[config.mk]
export PLATFORM = asap7
export DESIGN_NAME = spi_cmd_assembler
export DESIGN_NICKNAME = d
export VERILOG_FILES = /design/src/rtl/spi_cmd_assembler.sv
export SDC_FILE = /design/constraint.sdc
export NUM_CORES = 1
export LEC_CHECK = 0
export BUFFER_PORTS_ARGS = -buffer_cell BUFx2_ASAP7_75t_R
export CORE_UTILIZATION = 50
export CORNER = BC
export CTS_CLUSTER_DIAMETER = 15
export DETAILED_ROUTE_END_ITERATION = 8
export PLACE_DENSITY = 0.72
export SYNTH_ARGS = -nofsm -noshare
export SYNTH_HDL_FRONTEND = slang
export SYNTH_SLANG_ARGS = --single-unit
[constraint.sdc]
# times in ps, capacitances in fF
create_clock -name clk -period 1150 [get_ports clk]
set_clock_uncertainty 20 [all_clocks]
set_input_delay 345 -clock clk [delete_from_list [all_inputs] [get_ports clk]]
set_output_delay 345 -clock clk [all_outputs]
set_load 0.5 [all_outputs]
[src/rtl/spi_cmd_assembler.sv]
// SPI command assembler: frames 6-byte SPI commands, verifies the XOR checksum and queues them.
// Optional macro SPI_CMD_ERRCNT_EN builds the saturating checksum-error counter behind err_count.
module spi_cmd_assembler #(
  parameter int unsigned FIFO_DEPTH = 4
) (
  input  logic        clk,
  input  logic        reset,
  input  logic        cs,
  input  logic        word_ready,
  input  logic [7:0]  data_word_received,
  output logic [7:0]  data_word_to_send,
  output logic        cmd_valid,
  input  logic        cmd_ready,
  output logic [7:0]  cmd_opcode,
  output logic [31:0] cmd_payload,
  output logic [7:0]  err_count
);

  localparam int unsigned PTR_W = (FIFO_DEPTH > 1) ? $clog2(FIFO_DEPTH) : 1;
  localparam int unsigned CNT_W = PTR_W + 1;
  localparam logic [CNT_W-1:0] DEPTH_C = CNT_W'(FIFO_DEPTH);

  typedef enum logic [1:0] {S_OPCODE, S_PAYLOAD, S_CHECK} state_t;

  state_t      state;
  state_t      state_next;
  logic [1:0]  idx;
  logic [7:0]  xor_acc;
  logic [7:0]  opcode_r;
  logic [31:0] payload_r;

  logic        byte_in;
  logic        latch_opcode;
  logic        store_payload;
  logic        check;
  logic        match;
  logic        push_req;
  logic        nop;
  logic        bad;

  logic [7:0]       op_mem [FIFO_DEPTH];
  logic [31:0]      pl_mem [FIFO_DEPTH];
  logic [PTR_W-1:0] wr_ptr;
  logic [PTR_W-1:0] rd_ptr;
  logic [PTR_W-1:0] rd_ptr_inc;
  logic [CNT_W-1:0] count;
  logic [CNT_W-1:0] count_next;
  logic [CNT_W-1:0] free_slots;
  logic             full;
  logic             pop;
  logic             push;
  logic             ovf_set;
  logic             ovf;
  logic             cerr;
  logic             ovf_next;
  logic             cerr_next;

  assign byte_in = word_ready & ~cs;

  // FSM state register
  always_ff @(posedge clk or posedge reset) begin
    if (reset) state <= S_OPCODE;
    else       state <= state_next;
  end

  // FSM next-state logic; cs overrides any byte in the same cycle
  always_comb begin
    state_next = state;
    if (cs) begin
      state_next = S_OPCODE;
    end else if (word_ready) begin
      case (state)
        S_OPCODE:  state_next = S_PAYLOAD;
        S_PAYLOAD: if (idx == 2'd3) state_next = S_CHECK;
        S_CHECK:   state_next = S_OPCODE;
        default:   state_next = S_OPCODE;
      endcase
    end
  end

  // FSM outputs: per-byte datapath strobes
  always_comb begin
    latch_opcode  = 1'b0;
    store_payload = 1'b0;
    check         = 1'b0;
    if (byte_in) begin
      case (state)
        S_OPCODE:  latch_opcode  = 1'b1;
        S_PAYLOAD: store_payload = 1'b1;
        S_CHECK:   check         = 1'b1;
        default:   latch_opcode  = 1'b0;
      endcase
    end
  end

  assign match    = (xor_acc == data_word_received);
  assign push_req = check & match & (opcode_r != 8'h00);
  assign nop      = check & match & (opcode_r == 8'h00);
  assign bad      = check & ~match;

  // Frame datapath: opcode, payload bytes and running XOR
  always_ff @(posedge clk or posedge reset) begin
    if (reset) begin
      idx       <= 2'd0;
      xor_acc   <= 8'h00;
      opcode_r  <= 8'h00;
      payload_r <= 32'h0;
    end else if (cs) begin
      idx     <= 2'd0;
      xor_acc <= 8'h00;
    end else if (latch_opcode) begin
      opcode_r <= data_word_received;
      xor_acc  <= data_word_received;
      idx      <= 2'd0;
    end else if (store_payload) begin
      payload_r[{idx, 3'b000} +: 8] <= data_word_received;
      xor_acc <= xor_acc ^ data_word_received;
      idx     <= idx + 2'd1;
    end else if (check) begin
      xor_acc <= 8'h00;
    end
  end

  // FIFO control; a pop frees the slot a simultaneous push needs
  assign full       = (count == DEPTH_C);
  assign pop        = cmd_valid & cmd_ready;
  assign push       = push_req & (~full | pop);
  assign ovf_set    = push_req & full & ~pop;
  assign rd_ptr_inc = rd_ptr + PTR_W'(1);
  assign free_slots = DEPTH_C - count_next;

  always_comb begin
    count_next = count;
    if (push && !pop)      count_next = count + CNT_W'(1);
    else if (pop && !push) count_next = count - CNT_W'(1);
  end

  assign ovf_next  = nop ? 1'b0 : (ovf_set ? 1'b1 : ovf);
  assign cerr_next = nop ? 1'b0 : (bad ? 1'b1 : cerr);

  always_ff @(posedge clk) begin
    if (push) begin
      op_mem[wr_ptr] <= opcode_r;
      pl_mem[wr_ptr] <= payload_r;
    end
  end

  always_ff @(posedge clk or posedge reset) begin
    if (reset) begin
      wr_ptr <= '0;
      rd_ptr <= '0;
      count  <= '0;
      ovf    <= 1'b0;
      cerr   <= 1'b0;
    end else begin
      if (push) wr_ptr <= wr_ptr + PTR_W'(1);
      if (pop)  rd_ptr <= rd_ptr_inc;
      count <= count_next;
      ovf   <= ovf_next;
      cerr  <= cerr_next;
    end
  end

  // Registered head of queue; a push into an empty (or emptying) FIFO bypasses storage
  always_ff @(posedge clk or posedge reset) begin
    if (reset) begin
      cmd_valid   <= 1'b0;
      cmd_opcode  <= 8'h00;
      cmd_payload <= 32'h0;
    end else begin
      cmd_valid <= (count_next != '0);
      if (push && (count == '0 || (pop && count == CNT_W'(1)))) begin
        cmd_opcode  <= opcode_r;
        cmd_payload <= payload_r;
      end else if (pop && count > CNT_W'(1)) begin
        cmd_opcode  <= op_mem[rd_ptr_inc];
        cmd_payload <= pl_mem[rd_ptr_inc];
      end
    end
  end

  // Status byte reflects the state after this cycle's updates
  always_ff @(posedge clk or posedge reset) begin
    if (reset) data_word_to_send <= {4'b0000, 4'(FIFO_DEPTH)};
    else       data_word_to_send <= {ovf_next, cerr_next, state_next != S_OPCODE,
                                     1'b0, 4'(free_slots)};
  end

`ifdef SPI_CMD_ERRCNT_EN
  logic [7:0] err_q;

  always_ff @(posedge clk or posedge reset) begin
    if (reset)                      err_q <= 8'h00;
    else if (nop)                   err_q <= 8'h00;
    else if (bad && err_q != 8'hFF) err_q <= err_q + 8'h01;
  end

  assign err_count = err_q;
`else
  assign err_count = 8'h00;
`endif

endmodule
## Word level (Yosys, flattened, before mapping)

Memory sizes are Yosys's and may differ from the RTL's.
Index checks and enable logic that the tools add are counted.

| storage, ports and cells | value |
|---|---|
| register bits after elaboration | 108 |
| bits in writable memories | 160 |
| input bits | 13 |
| output and inout port bits | 57 |
| logic and storage cells | 97 |
| memories | 2 |

| operators by class | value |
|---|---|
| add/sub/neg operators | 7 |
| $lt $le $gt $ge | 1 |
| equality and inequality tests | 6 |
| shift-type cells | 2 |
| mux-type cells | 30 |
| bitwise gates (word level) | 16 |
| reduce and logical (&&, ||, !) cells | 19 |

Memories:

| name | depth | width | read ports | clocked after memory_dff | write ports | RTL line | text |
|---|---|---|---|---|---|---|---|
| pl_mem | 4 | 32 | 1 | 0 | 1 | 42 | `logic [31:0] pl_mem [FIFO_DEPTH];` |
| op_mem | 4 | 8 | 1 | 0 | 1 | 41 | `logic [7:0] op_mem [FIFO_DEPTH];` |

Operators by type and width:

| kind | count |
|---|---|
| $mux W32 | 2 |
| $mux W8 | 6 |
| $bwmux W32 | 1 |
| $shift A8 B7 Y32 const A | 1 |
| $shiftx A8 B7 Y32 | 1 |
| $mux W1 | 12 |
| $mux W2 | 6 |
| $and A1 B1 Y1 | 9 |
| $eq A8 B8 Y1 | 1 |
| $logic_not A8 Y1 | 1 |
| $reduce_bool A8 Y1 | 1 |
| $xor A8 B8 Y8 | 1 |
| $neg A5 Y7 | 1 |
| $add A2 B1 Y2 const B | 3 |
| $mux W3 | 2 |
| $reduce_bool A3 Y1 | 2 |
| $logic_and A1 B1 Y1 | 5 |
| $not A1 Y1 | 5 |
| $eq A2 B2 Y1 const B | 2 |
| $pmux W2 S2 | 1 |
| $reduce_bool A2 Y1 | 2 |
| $reduce_bool A4 Y1 | 1 |
| $add A3 B1 Y3 const B | 1 |
| $eq A3 B1 Y1 const B | 1 |
| other kinds (12) | 13 |

## Longest topological paths before layout

| logic depth | value |
|---|---|
| depth after elaboration | 11 |
| mapped depth | 8 |
| mapped depth without buffers | 5 |

## Worst setup path after synthesis

No wires, ideal clock.

| timing path | value |
|---|---|
| kind | input to register |
| start | in data_word_received[4] |
| end | mem pl_mem[3][24] |
| setup time | 15.1 ps |
| data arrival time | 504.1 ps |
| data required time | 1114.9 ps |
| slack | 610.8 ps |
| stages | 8 |
| buffers on the path | 3 |
| cell sequence | BUFx4f XNOR2x1 OR4x1 OR5x1 BUFx3 BUFx6f NAND2x1 OA21x2 |

| on the way | value |
|---|---|
| cells in the longest elaborated chain, start to end | 6 |

Ends and longest elaborated chain:

| element | RTL line | text |
|---|---|---|
| start, declared | 10 | `input logic [7:0] data_word_received,` |
| $eq A8 B8 Y1 | 96 | `assign match = (xor_acc == data_word_received);` |
| $and A1 B1 Y1 (2 in a row) | 97 | `assign push_req = check & match & (opcode_r != 8'h00);` |
| $and A1 B1 Y1 | 127 | `assign push = push_req & (~full \| pop);` |
| $mux W1 | 142 | `if (push) begin` |
| $mux W1 (implied by the code) | 144 | `pl_mem[wr_ptr] <= payload_r;` |
| end, declared | 42 |  |

Every way passes these cells.

## Worst setup path after layout

| timing path | value |
|---|---|
| start | in cs |
| end | mem op_mem[1][1] |

| on the way | value |
|---|---|
| cells in the longest elaborated chain, start to end | 8 |

Ends and longest elaborated chain:

| element | RTL line | text |
|---|---|---|
| start, declared | 8 | `input logic cs,` |
| $not A1 Y1 (no line) | - |  |
| $and A1 B1 Y1 | 58 | `assign byte_in = word_ready & ~cs;` |
| $mux W1 | 86 | `if (byte_in) begin` |
| $and A1 B1 Y1 (2 in a row) | 97 |  |
| $and A1 B1 Y1 | 127 |  |
| $mux W1 | 142 |  |
| $mux W1 (implied by the code) | 143 | `op_mem[wr_ptr] <= opcode_r;` |
| end, declared | 41 |  |

Every way passes these cells.

==> Flow_metrics.wiki <==
{| class="wikitable"
! Metric !! Value
|-
| Sw power || 0.000318 W
|-
| Largest incremental delay on the critical path || about 110 ps
|-
| Count of boundary I/O pins || 70
|-
| Number of gates resized after CTS || 0
|-
| Crit path capture || op_mem[1][1]
|-
| TritonCTS clock tree || built
|-
| Synth warnings || 1
|-
| Post-synthesis area per instance || about 0.14 sq um
|-
| Final HPWL from detailed placement || 2180 microns
|-
| Clock latency reported for the late side of the worst-skew pair || 76 ps
|-
| Combinational fraction of design power || 32.5%
|-
| Master cell of the clock root buffer || BUFx4_ASAP7_75t_R
|-
| Number of global-route vias before repair || about 10000
|-
| Number of nets at the end of the flow || 1455
|-
| Period Utilization, post-route || 59.2%
|-
| Worst EP required || 1189 ps
|-
| Hold-fix buffers at CTS || 0
|-
| Clock power share || between 20% and 30%
|-
| Slew of the pin with the lowest slew margin || 242 ps
|-
| Setup-failing EPs final || 0
|-
| Core Rows || 70
|-
| DRT Pass-1 Iters || 4
|-
| Source of the worst register-to-register timing path || state[0]
|-
| Power density over the cells || 5440 mW/mm^2
|-
| Final TNS setup || 0 ps
|-
| Status || finished, final reports clean
|-
| Buffer count from post-CTS setup fixing || 0
|-
| CTS H-tree depth || 1
|-
| Cells after synthesis || 1342
|-
| Routed length per placed instance || 2.13 microns
|-
| Setup crit end kind || flip-flop
|-
| Clk buf depth || 3
|-
| Largest fanout on the critical path || 41
|-
| Category of the critical setup timing path || input port to flip-flop
|-
| Floorplan core area || 362 sq um
|-
| Proportion of total power due to net switching || 29.6%
|-
| Max Fclk || 1.47 GHz
|-
| Multi-input logic area || approximately 80 sq um
|-
| Post-detailed-route count of antenna-violating nets || 0
|-
| Max-slew violation count || 0
|-
| Unrepaired setup endpoints after global routing || no
|-
| Synth unique cells || 39
|-
| Number of max-cap violations || 0
|-
| Pin count of the biggest net entering global routing || 94
|-
| Static Leak || 116 nW
|-
| Area used by sequential logic in the layout || between 80 and 90 sq um
|-
| Post-route DRC violation count || 0
|-
| Cell-internal power || 0.000757 W
|-
| Worst hold slack after final layout || 16.5 ps
|-
| Sequential Power Share || between 30% and 40%
|-
| Cell with the biggest individual delay on the critical path || AND5x1_ASAP7_75t_R
|-
| Clock transition at path regs || between 10 and 15 ps
|-
| Worst-case reg-to-reg path depth || 6
|-
| DR vias/cell || 7.30
|-
| RD Place Congestion || ~0.54
|-
| FF-to-FF End || op_mem[1][1]
|-
| Number of buffers added by the clock tree synthesis step || 31
|-
| Fraction of final layout cells with drive strength greater than 1 || 30.5%
|-
| Number of antenna repair diodes || 0
|-
| Critical path, cell by cell || BUFx2 -> OR2x2 -> AOI211x1 -> AND5x1 -> NAND2x1 -> BUFx3 -> AOI21x1
|-
| Starting density of the core || 51.1%
|-
| Layout Area Growth over Synthesis || 6.78%
|-
| Gr usage total || roughly 9%
|-
| Die height || 21.2 microns
|-
| Number of inserted filler cells in the final layout || 1833
|-
| Clk sink count || 265
|-
| Worst max-slew margin expressed relative to the limit || between 20% and 30%
|-
| Fin. Hold Viols || 0
|-
| Final design utilization || 54.5%
|-
| CP startpoint kind || input port
|-
| Via count of the routed design || 11700
|-
| Final period demand of the worst path || 681 ps
|-
| Slack of the worst reg-to-reg path || 696 ps
|-
| Number of synthesized register bits || 265
|-
| Worst IR drop on VDD || roughly 2600 uV
|-
| Global-route wire length before repair || 5420 microns
|-
| Final global-route overflow total || 0
|-
| DRT Wirelength || 3430 microns
|-
| Launching element of the worst setup path || cs
|-
| HP Class || flip-flop to flip-flop
|-
| Fraction of the yosys area taken by sequential cells || 46.7%
|-
| Summed instance area of the synthesized netlist || 185 sq um
|-
| Die width || about 21 microns
|-
| Die outline area || 451 sq um
|-
| Number of buffer cells added on primary ports || 59
|-
| Detailed Route Iter0 Violations || 393
|-
| CP Data Arrival Time || 719 ps
|-
| Overall power || 0.00108 W
|}
through the flow:
step	instance area (sq um)	setup WS [ps]	cells
after global placement	189	414	1549
after detailed placement	189	409	1549
after global routing	198	468	1607
after CTS	198	482	1607
final	198	469	1607
after floorplan	190	511	1455
cell type report:
type | count | share of cell area (%)
Timing Repair Buffer | 70 | 2.69
Multi-Input combinational cell | 771 | 40.6
Clock buffer | 55 | 4.15
Sequential cell | 265 | 43.7
Tie cell | 115 | 2.55
Tap cell | 140 | 2.07
Inverter | 188 | 4.17
Clock inverter | 3 | 0.0812
logic make-up (layout without fill, tap and decap cells):
logic type | Yosys count | count (layout) | share of synthesized area [%]
compound gates | 415 | 415 | 25.1
simple gates | 332 | 332 | 15.9
buf+inv | 304 | 316 | 9.96
flops | 265 | 265 | 46.7
xor+xnor | 23 | 23 | 2.12
other cells | 2 | 115 | 0.0473
fa+ha+maj | 1 | 1 | 0.0709
sequential cells by signal, summed over array words and instances (netlist names), 5 cells and up:
register           count
data_word_to_send      5
xor_acc                8
cmd_payload           32
payload_r             32
pl_mem               128
op_mem                32
opcode_r               8
cmd_opcode             8
worst min path at each step:
stage / endpoint / slack [ps] / depth (start not counted) / from
global route: pl_mem[1][20] / 18 / 1 / pl_mem[1][20]
floorplan: pl_mem[1][24] / 16 / 1 / pl_mem[1][24]
CTS: op_mem[1][5] / 17 / 1 / op_mem[1][5]
finish: op_mem[1][5] / 17 / 1 / op_mem[1][5]
detailed placement: op_mem[1][5] / 17 / 1 / op_mem[1][5]
global placement: pl_mem[1][28] / 16 / 1 / pl_mem[1][28]
Yosys cell counts:
master                   count  area (sq um)
DFFHQNx1_ASAP7_75t_R       160          46.7
NOR2x1_ASAP7_75t_R           6         0.525
AND5x1_ASAP7_75t_R           1         0.117
OA22x2_ASAP7_75t_R           2         0.292
INVx1_ASAP7_75t_R          188          8.22
TIELOx1_ASAP7_75t_R          1        0.0437
DFFASRHQNx1_ASAP7_75t_R    105          39.8
OR2x2_ASAP7_75t_R            3         0.262
BUFx6f_ASAP7_75t_R          16          2.33
NOR3x1_ASAP7_75t_R           1         0.160
AOI21x1_ASAP7_75t_R         52          6.07
OR5x1_ASAP7_75t_R            6         0.700
OAI21x1_ASAP7_75t_R          1         0.117
AND4x1_ASAP7_75t_R           5         0.510
AND2x2_ASAP7_75t_R          14          1.22
AOI211x1_ASAP7_75t_R         2         0.350
XOR2x1_ASAP7_75t_R           8          1.40
AND2x4_ASAP7_75t_R           1         0.146
XNOR2x2_ASAP7_75t_R          7          1.12
AO32x1_ASAP7_75t_R           2         0.233
BUFx2_ASAP7_75t_R           70          5.10
AO22x1_ASAP7_75t_R           1         0.131
OR3x1_ASAP7_75t_R            7         0.612
OA211x2_ASAP7_75t_R         90          10.5
OAI22x1_ASAP7_75t_R          1         0.146
AO21x1_ASAP7_75t_R          25          2.19
BUFx4f_ASAP7_75t_R           5         0.583
NAND2x1_ASAP7_75t_R        240          21.0
AO211x2_ASAP7_75t_R          2         0.467
TIEHIx1_ASAP7_75t_R          1        0.0437
AND4x2_ASAP7_75t_R           1         0.117
XNOR2x1_ASAP7_75t_R          8          1.40
OA21x2_ASAP7_75t_R         196          20.0
OA31x2_ASAP7_75t_R           1         0.219
MAJx2_ASAP7_75t_R            1         0.131
AO221x1_ASAP7_75t_R         40          5.83
BUFx3_ASAP7_75t_R           25          2.19
OR4x1_ASAP7_75t_R            2         0.204
AND3x1_ASAP7_75t_R          45          3.94
worst max-delay path: cells and delay by family:
kind            cells  cell delay (ps)
simple gates        3              214
compound gates      2               33
buf+inv             2               83
cells in the final DEF (no fill, tap or decap), drive strengths merged, types with 3 or more instances in the layout:
cell       instances
AND2              15
AND3              45
AND4               6
AO21              25
AO221             40
AOI21             52
BUF              125
DFFASRHQN        105
DFFHQN           160
INV              191
NAND2            240
NOR2               6
OA21             196
OA211             90
OR2                3
OR3                7
OR5                6
TIEHI            105
TIELO             10
XNOR2             15
XOR2               8
per-layer routing:
| layer | share of wire, % | up-vias | track usage [%] | wire, microns |
|---|---|---|---|---|
| M1 | - | 4492 | - | - |
| M2 | 41 | 6580 | 22.8 | 1400 |
| M3 | 48 | 586 | 17.7 | 1660 |
| M4 | 8.3 | 77 | 1.79 | 285 |
| M5 | 2.4 | 0 | 1.56 | 82 |
| M6 | 0 | 0 | 0 | 0 |
| M7 | 0 | - | 0 | 0 |
power by group through the flow:
| stage | Clock (W) | Sequential [W] | Combinational, W |
|---|---|---|---|
| 2_1_floorplan | 0 | 0.000425 | 0.000303 |
| 3_3_place_gp | 0 | 0.000433 | 0.000350 |
| 3_5_place_dp | 0 | 0.000433 | 0.000352 |
| 4_1_cts | 0.000305 | 0.000423 | 0.000353 |
| 5_1_grt | 0.000316 | 0.000425 | 0.000369 |
| 6_report | 0.000303 | 0.000423 | 0.000350 |
No activity file was read; power rests on OpenSTA's default activity.
